--- src/rtl/sum_monitor.sv ---
// sum_monitor: change-detecting sum sampler with show-ahead record FIFO and sticky overflow/alarm flags
// Ports: clk, rst_n (async active-low); en samples in_val; clr clears sticky flags;
//        out_valid/out_data/out_delta/out_ready form the record stream; full, overflow, alarm are status.
module sum_monitor #(
  parameter int SIZE = 8,
  parameter int DEPTH = 4,
  parameter logic [2*SIZE-1:0] THRESH = 16'h0100
) (
  input  logic              clk,
  input  logic              rst_n,
  input  logic              en,
  input  logic [2*SIZE-1:0] in_val,
  input  logic              clr,
  input  logic              out_ready,
  output logic              out_valid,
  output logic [2*SIZE-1:0] out_data,
  output logic [2*SIZE-1:0] out_delta,
  output logic              full,
  output logic              overflow,
  output logic              alarm
);
  localparam int W = 2 * SIZE;
  localparam int AW = $clog2(DEPTH);
  localparam logic [AW:0] FULL_CNT = (AW + 1)'(DEPTH);
  logic [W-1:0] prev;
  logic prev_valid;
  logic [W-1:0] data_mem [DEPTH];
  logic [W-1:0] delta_mem [DEPTH];
  logic [AW-1:0] rd_ptr, wr_ptr;
  logic [AW:0] count;
  logic change, pop, push, drop;
  assign out_valid = |count;
  assign full = count == FULL_CNT;
  // memory is not reset, so the head is masked while empty to keep outputs zero in reset
  assign out_data = out_valid ? data_mem[rd_ptr] : '0;
  assign out_delta = out_valid ? delta_mem[rd_ptr] : '0;
  always_comb begin
    change = en && prev_valid && in_val != prev;
    pop = out_valid && out_ready;
    push = change && (!full || pop);
    drop = change && full && !pop;
  end
  always_ff @(posedge clk or negedge rst_n) begin
    if (!rst_n) begin
      prev <= '0;
      prev_valid <= 1'b0;
      rd_ptr <= '0;
      wr_ptr <= '0;
      count <= '0;
      overflow <= 1'b0;
      alarm <= 1'b0;
    end else begin
      if (en) prev <= in_val;
      if (en) prev_valid <= 1'b1;
      if (push) wr_ptr <= wr_ptr + 1'b1;
      if (pop) rd_ptr <= rd_ptr + 1'b1;
      count <= count + {{AW{1'b0}}, push} - {{AW{1'b0}}, pop};
      overflow <= drop || (overflow && !clr);
      alarm <= (en && in_val > THRESH) || (alarm && !clr);
    end
  end
  // at full with a pop, wr_ptr == rd_ptr: the old head is consumed this edge and the slot is reused
  always_ff @(posedge clk) begin
    if (push) begin
      data_mem[wr_ptr] <= in_val;
      delta_mem[wr_ptr] <= in_val - prev;
    end
  end
endmodule

--- config.mk ---
export PLATFORM = asap7
export DESIGN_NAME = sum_monitor
export DESIGN_NICKNAME = d
export VERILOG_FILES = /design/src/rtl/sum_monitor.sv
export SDC_FILE = /design/constraint.sdc
export NUM_CORES = 1
export LEC_CHECK = 0
export ABC_AREA = 1
export BUFFER_PORTS_ARGS = -buffer_cell BUFx2_ASAP7_75t_R
export CORE_AREA = 2.5 2.5 17.6 17.8
export CORNER = WC
export DETAILED_ROUTE_END_ITERATION = 10
export DIE_AREA = 0 0 20.1 20.3
export HOLD_SLACK_MARGIN = 12.0
export MAX_ROUTING_LAYER = M5
export PLACE_DENSITY = 0.77
export SYNTH_ARGS = -nofsm -noshare
export SYNTH_HDL_FRONTEND = slang
export SYNTH_SLANG_ARGS = --single-unit
--- constraint.sdc ---
# times in ps, capacitances in fF
create_clock -name clk -period 630 [get_ports clk]
set_input_delay 189 -clock clk [delete_from_list [all_inputs] [get_ports clk]]
set_output_delay 189 -clock clk [all_outputs]
set_load 1 [all_outputs]
==> results of run 1 <==
## cells by family after synthesis
kind of cell / after synthesis / share of synthesized area
buffers and inverters: 144 / 0.0785
other: 1 / 0.000354
XOR/XNOR: 36 / 0.0469
adder cells (fa/ha/maj): 4 / 0.00544
AND/OR/NAND/NOR: 193 / 0.174
AO/OA/AOI/OAI: 376 / 0.312
flip-flops: 154 / 0.382
## registers in the layout, summed over array words and instances, names as in the netlist
signal,count
delta_mem,64
prev,16
wr_ptr,2
alarm,1
count,3
data_mem,64
prev_valid,1
rd_ptr,2
overflow,1
## worst paths after layout
check | cells after the start | from | endpoint
setup / recovery | 7 | rd_ptr[1]$_DFFE_PN0P_ | out_delta[12]
hold / removal | 1 | delta_mem[2][1]$_DFFE_PP_ | delta_mem[2][1]$_DFFE_PP_
setup reg to reg | 10 | prev[4]$_DFFE_PN0P_ | delta_mem[2][5]$_DFFE_PP_
hold reg to reg | 1 | delta_mem[2][1]$_DFFE_PP_ | delta_mem[2][1]$_DFFE_PP_
max in group asynchronous | 1 | rst_n | prev[1]$_DFFE_PN0P_
min in group asynchronous | 1 | rst_n | overflow$_DFF_PN0_
## cells in the mapped netlist
library cell  count  area share
INVx1            66       0.023
OR4x1             2      0.0017
BUFx6f            8      0.0095
MAJx2             2      0.0021
DFFHQNx1        128        0.30
XOR2x2           24       0.031
AO221x1           1      0.0012
AO21x1          160        0.11
NOR2x1           31       0.022
OA211x2           1     0.00095
AND2x2           20       0.014
NAND2x2           5      0.0059
OA21x2           52       0.043
OAI22x1           1      0.0012
TIEHIx1           1     0.00035
OR2x2             2      0.0014
DFFASRHQNx1      26       0.080
OAI21x1          91       0.086
OR3x1             1     0.00071
INVx3             1     0.00059
NOR3x1            2      0.0026
XNOR2x2          11       0.014
INVx4             1     0.00071
NAND3x1          55       0.071
AOI21x1          68       0.064
BUFx4f            6      0.0057
XNOR2x1           1      0.0014
BUFx2            46       0.027
AND3x1            2      0.0014
NOR2x2            2      0.0024
AO32x1            1     0.00095
OR5x1             1     0.00095
FAx1              2      0.0033
BUFx3            15       0.011
AOI22x1           1      0.0012
BUFx4             1     0.00083
NAND2x1          70       0.050
## area by class of cell
| class | instances | share of cell area |
|---|---|---|
| Inverter | 68 | 0.0232 |
| Tie cell | 26 | 0.00819 |
| Clock inverter | 4 | 0.00210 |
| Multi-Input combinational cell | 609 | 0.481 |
| Sequential cell | 154 | 0.340 |
| Clock buffer | 27 | 0.0353 |
| Timing Repair Buffer | 128 | 0.0875 |
| Tap cell | 110 | 0.0231 |
## through the flow
step / TNS [ps] / hold WS, ps / instances
finish: 0 / 75.1 / 1126
global route: -249 / 77.0 / 1126
CTS: -0.741 / 75.9 / 1121
detailed placement: 0 / 75.6 / 1086
global placement: 0 / 75.0 / 1086
floorplan: -13.3 / 72.9 / 933
## report_power, final
part	total (W)	switching, W	internal [W]
clock	0.000209	0.0000844	0.000125
combinational	0.000723	0.000366	0.000357
sequential	0.000480	0.0000682	0.000411
## metal layers
layer,vias up,global-route usage,wire length (microns)
M7,-,-,0
M6,0,-,0
M5,0,0.0186,65
M4,59,0.0240,303
M3,452,0.153,1280
M2,4661,0.174,964
M1,3202,-,-
## repair_timing
action                                  4_1_cts  5_1_grt
resized for setup                            31       38
endpoints found under the setup margin       33       33
setup buffers                                 3        2
pin swaps                                     0        4
gates cloned                                  1        3
==> impl_metrics.py, run 1 <==
metrics = {
    "outcome": {
        "status": "completed",
    },
    "floorplan": {
        "die_h_microns": 20.3,
        "die-area_sq_um": 408,
        "initial_utilization": 0.554,
        "row_count": 55,
        "die_w_microns": 20.1,
        "core_sq_um": 223,
        "ios": 57,
    },
    "pwr": {
        "p_leak_nw": 1460,
        "p_per_area_mw_per_mm2": 10200,
        "power_w": 0.00141,
        "vdd_drop_max_uv": 3710,
    },
    "worst_setup_path": {
        "max_stage_delay_ps": 87,
        "crit_fanout": 12,
        "crit_buf_inv": 4,
        "cp_top_family": "buffers and inverters",
        "crit_chain": "BUFx6f > INVx8 > BUFx6f > AO21x1 > AO21x1 > AOI21x1 > BUFx3",
        "r2r_slack_ps": 98,
        "cpMaxStageDelayCell": "DFFASRHQNx1",
        "path_class": "flop to output port",
        "endpoint_kind": "output port",
        "critPathLaunchType": "flop",
        "cp_data_required_time_ps": 441,
        "arrival_ps": 439,
    },
    "finish": {
        "mostFrequentLayoutCell": "AO21x1",
        "final_area_sq_um": 139,
        "drive_gt1_frac": 0.283,
        "nets": 1027,
        "final_cell_mix": "160 x AO21x1, 128 x DFFHQNx1, 91 x OAI21x1",
        "n_fill_cell": 1155,
        "layout.area.seq_sq_um": 47.2,
        "multi_input_area_sq_um": 66.7,
        "antenna_cells": 0,
        "post-route-util": 0.623,
        "syn2layout_area_growth_pct": 12.5,
    },
    "route": {
        "ant_nets": 0,
        "drc": 0,
        "vias_per_cell": 7.44,
        "drtIter0Drc": 186,
        "vias": 8374,
        "route.final.wire_length_microns": 2610,
        "avgRoutedWirePerCell_microns": 2.32,
        "first_pass_iters": 4,
    },
    "sta": {
        "final.min_clock_period_ps": 628,
        "slew_violations": 0,
        "maxSlewHeadroom": 0.218,
        "period_share": 0.997,
        "fin_ws_ps": 2.19,
        "hold_viol_final": 0,
        "grt_setup_unrepaired": "yes",
        "setup_viol": 0,
        "fmax_mhz": 1590,
        "tightest_slew_ps": 250,
        "fin_skew_ps": 8.52,
    },
    "placed_design": {
        "dpl_cell_area_sq_um": 131,
        "hpwl_microns": 1800,
        "gp_congestion": 0.586,
        "numPortBuffers": 56,
        "dp_slack_ps": 9.20,
    },
    "clock_network": {
        "cts_hold_buf": 0,
        "clockBufferDepth": 2,
        "clock_latency_ps": 125,
        "cts_tree": "done",
        "clock_sinks": 154,
        "cts_buffers": 17,
        "htree_levels": 4,
        "clk_pin_slew_ps": 24,
        "cts-root-buf": "BUFx4",
    },
    "global_route": {
        "overflow": 0,
        "grt_pass1_wl_microns": 4040,
        "grt_max_degree": 37,
        "globalRouteTotalUtil": 0.0993,
        "grt_pass1_vias": 7710,
    },
    "synthesis": {
        "ys_seq_elements": 154,
        "yosysUniqueCellTypes": 37,
        "syn_inst": 908,
        "avgSynthCellArea_sq_um": 0.136,
        "ys_seq_area_frac": 0.382,
        "ys_warn_count": 1,
        "syn_area_sq_um": 123,
    },
    "worst_hold_path": {
        "min-delay-path-class": "flop to flop",
    },
    "job": {
        "cap_violations": 0,
    },
}
No activity file was read; power rests on OpenSTA's default activity.
==> run 2: changes to the inputs <==
--- a/config.mk
+++ b/config.mk
@@ -7,13 +7,14 @@
 export LEC_CHECK = 0
 export ABC_AREA = 1
 export BUFFER_PORTS_ARGS = -buffer_cell BUFx2_ASAP7_75t_R
-export CORE_AREA = 2.5 2.5 17.6 17.8
+export CORE_AREA = 2.5 2.5 16.9 17.1
 export CORNER = WC
 export DETAILED_ROUTE_END_ITERATION = 10
-export DIE_AREA = 0 0 20.1 20.3
+export DIE_AREA = 0 0 19.4 19.6
 export HOLD_SLACK_MARGIN = 12.0
 export MAX_ROUTING_LAYER = M5
-export PLACE_DENSITY = 0.77
+export PLACE_DENSITY = 0.81
+export REMOVE_ABC_BUFFERS = 1
 export SYNTH_ARGS = -nofsm -noshare
 export SYNTH_HDL_FRONTEND = slang
 export SYNTH_SLANG_ARGS = --single-unit
==> constraint.sdc (replaced) <==
# times in ps, capacitances in fF
create_clock -name clk -period 673 [get_ports clk]
set_input_delay 201.9 -clock clk [delete_from_list [all_inputs] [get_ports clk]]
set_output_delay 201.9 -clock clk [all_outputs]
set_load 1 [all_outputs]
==> run 2 against run 1 <==
  * Combinational power decreased by 14%
  * Cell count decreased by 2.4%
  * Total power decreased by 8.7%
  * Clock power increased by 4%
  * Die area decreased by 6.8%
  * Global-route usage increased by 0.17 points
  * Register-to-register slack improved by 10 ps
  * Clock skew decreased by 0.35 ps
  * Count of clock-buffer cells in the layout unchanged
  * Non-clock buffer count decreased by 25
  * Critical path depth decreased by 1
  * Hold slack about the same
==> impl_metrics.py, run 2 (same netlist as run 1, synthesis figures left out) <==
metrics = {
    "floorplan": {
        "die_h_microns": 19.6,
        "initial_utilization": 0.603,
        "die-area_sq_um": 380,
        "die_w_microns": 19.4,
        "core_sq_um": 205,
        "ios": 57,
        "row_count": 53,
    },
    "worst_setup_path": {
        "max_stage_delay_ps": 92,
        "path_class": "flop to output port",
        "crit_top_cell": "AO21x1",
        "cp_data_required_time_ps": 471,
        "crit_chain": "BUFx6f > BUFx12 > AO21x1 > AO21x1 > AOI21x1 > BUFx2",
        "endpoint_kind": "output port",
        "arrival_ps": 452,
        "crit_fanout": 33,
        "cpMaxStageDelayCell": "DFFASRHQNx1",
        "critPathLaunchType": "flop",
        "r2r_slack_ps": 109,
    },
    "sta": {
        "final.min_clock_period_ps": 654,
        "grt_setup_unrepaired": "no",
        "maxSlewHeadroom": 0.176,
        "fin_skew_ps": 8.17,
        "hold_ws_ps": 75.2,
        "period_share": 0.972,
        "slew_violations": 0,
        "setup_viol": 0,
        "hold_viol_final": 0,
        "fmax_mhz": 1530,
        "tightest_slew_ps": 264,
    },
    "route": {
        "ant_nets": 0,
        "route.m3.wl_microns": 1220,
        "drtIter0Drc": 142,
        "route.final.wire_length_microns": 2420,
        "wl_m2_microns": 930,
        "highest_layer": "M5",
        "drc": 0,
        "vias_per_cell": 7.39,
        "avgRoutedWirePerCell_microns": 2.21,
        "vias": 8123,
        "first_pass_iters": 4,
        "wl_m4_microns": 236,
    },
    "global_route": {
        "grt_max_degree": 38,
        "grt_pass1_vias": 7564,
        "grt_pass1_wl_microns": 3900,
        "overflow": 0,
        "globalRouteTotalUtil": 0.101,
    },
    "clock_network": {
        "clock_latency_ps": 124,
        "cts_buffers": 17,
        "clockBufferDepth": 2,
        "cts_hold_buf": 0,
        "cts-root-buf": "BUFx4",
        "cts_tree": "done",
        "clk_pin_slew_ps": 23,
        "clock_sinks": 154,
        "htree_levels": 4,
    },
    "finish": {
        "final_cell_mix": "160 x AO21x1, 128 x DFFHQNx1, 91 x OAI21x1",
        "syn2layout_area_growth_pct": 9.67,
        "top_regs": "data_mem (64), delta_mem (64), prev (16)",
        "drive_gt1_frac": 0.262,
        "mostFrequentLayoutCell": "AO21x1",
        "antenna_cells": 0,
        "nets": 1003,
    },
    "pwr": {
        "swShare": 0.367,
        "power.share.clock": 0.168,
        "intPower_w": 0.000814,
        "p_comb_frac": 0.481,
        "seqPwrFrac": 0.351,
        "power_w": 0.00129,
        "vdd_drop_max_uv": 3690,
        "p_per_area_mw_per_mm2": 9530,
        "switchingPower_w": 0.000473,
        "p_leak_nw": 1390,
    },
    "placed_design": {
        "gp_congestion": 0.664,
        "hpwl_microns": 1660,
        "numPortBuffers": 56,
    },
    "worst_hold_path": {
        "min-delay-path-class": "flop to flop",
    },
    "outcome": {
        "status": "completed",
    },
    "job": {
        "cap_violations": 0,
    },
}
[run 2: cell count changes in the layout (fill, tap and decap cells not counted), sizes merged]
cell,delta
BUF,-25
INV,+2
[run 2: worst max-delay path, delay by kind of cell, from the launching register on]
kind	cells	cell delay, ps
buf+inv	3	124
flops	1	92
compound gates	3	100
[run 2: path summary, 6_finish.rpt]
path,startpoint,to,cells past startpoint
hold / removal,data_mem[2][5]$_DFFE_PP_,data_mem[2][5]$_DFFE_PP_,1
setup / recovery,rd_ptr[1]$_DFFE_PN0P_,out_delta[5],6
min in group asynchronous,rst_n,count[1]$_DFF_PN0_,1
setup reg to reg,prev[2]$_DFFE_PN0P_,count[2]$_DFF_PN0_,10
max in group asynchronous,rst_n,prev[7]$_DFFE_PN0P_,1
hold reg to reg,data_mem[2][5]$_DFFE_PP_,data_mem[2][5]$_DFFE_PP_,1
[run 2: final cells by class]
cell class	count	area, sq um
clock buffers	27	5.48
repair inverters	1	0.0729
well taps	106	3.09
multi-input cells	609	66.5
clock inverters	5	0.437
flip-flops and latches	154	47.2
repair buffers	103	8.27
inverters	68	3.16
fillers	1060	69.5
tie cells	26	1.14
[run 2: stage by stage]
step	setup slack (ps)	instances	util	instance area, sq um	setup TNS [ps]
final	19.1	1099	0.661	135	0
after CTS	6.15	1099	0.660	135	0
after floorplan	-554	857	-	118	-42674
after detailed placement	-1.18	1061	0.628	129	-1.18
after global placement	5.54	1061	0.628	129	0
after global routing	2.42	1099	0.661	135	0
[run 2: what timing repair did]
item / CTS / global route
cloned: 2 / 0
gates resized for setup: 7 / 6
hold endpoints to repair: 0 / 0
endpoints found under the setup margin: 32 / 24
setup buffers: 4 / 0
[run 2: power groups by stage]
stage,combinational (W),clock (W),sequential [W]
2_1_floorplan,0.000485,0,0.000465
6_report,0.000620,0.000217,0.000453
3_5_place_dp,0.000613,0,0.000459
3_3_place_gp,0.000607,0,0.000458
4_1_cts,0.000626,0.000217,0.000452
5_1_grt,0.000655,0.000224,0.000458
[run 2: per-layer routing]
layer | global-route usage | up-vias
M6 | - | 0
M4 | 0.0193 | 45
M1 | - | 3155
M3 | 0.160 | 439
M5 | 0.0170 | 0
M2 | 0.178 | 4484
M7 | - | -
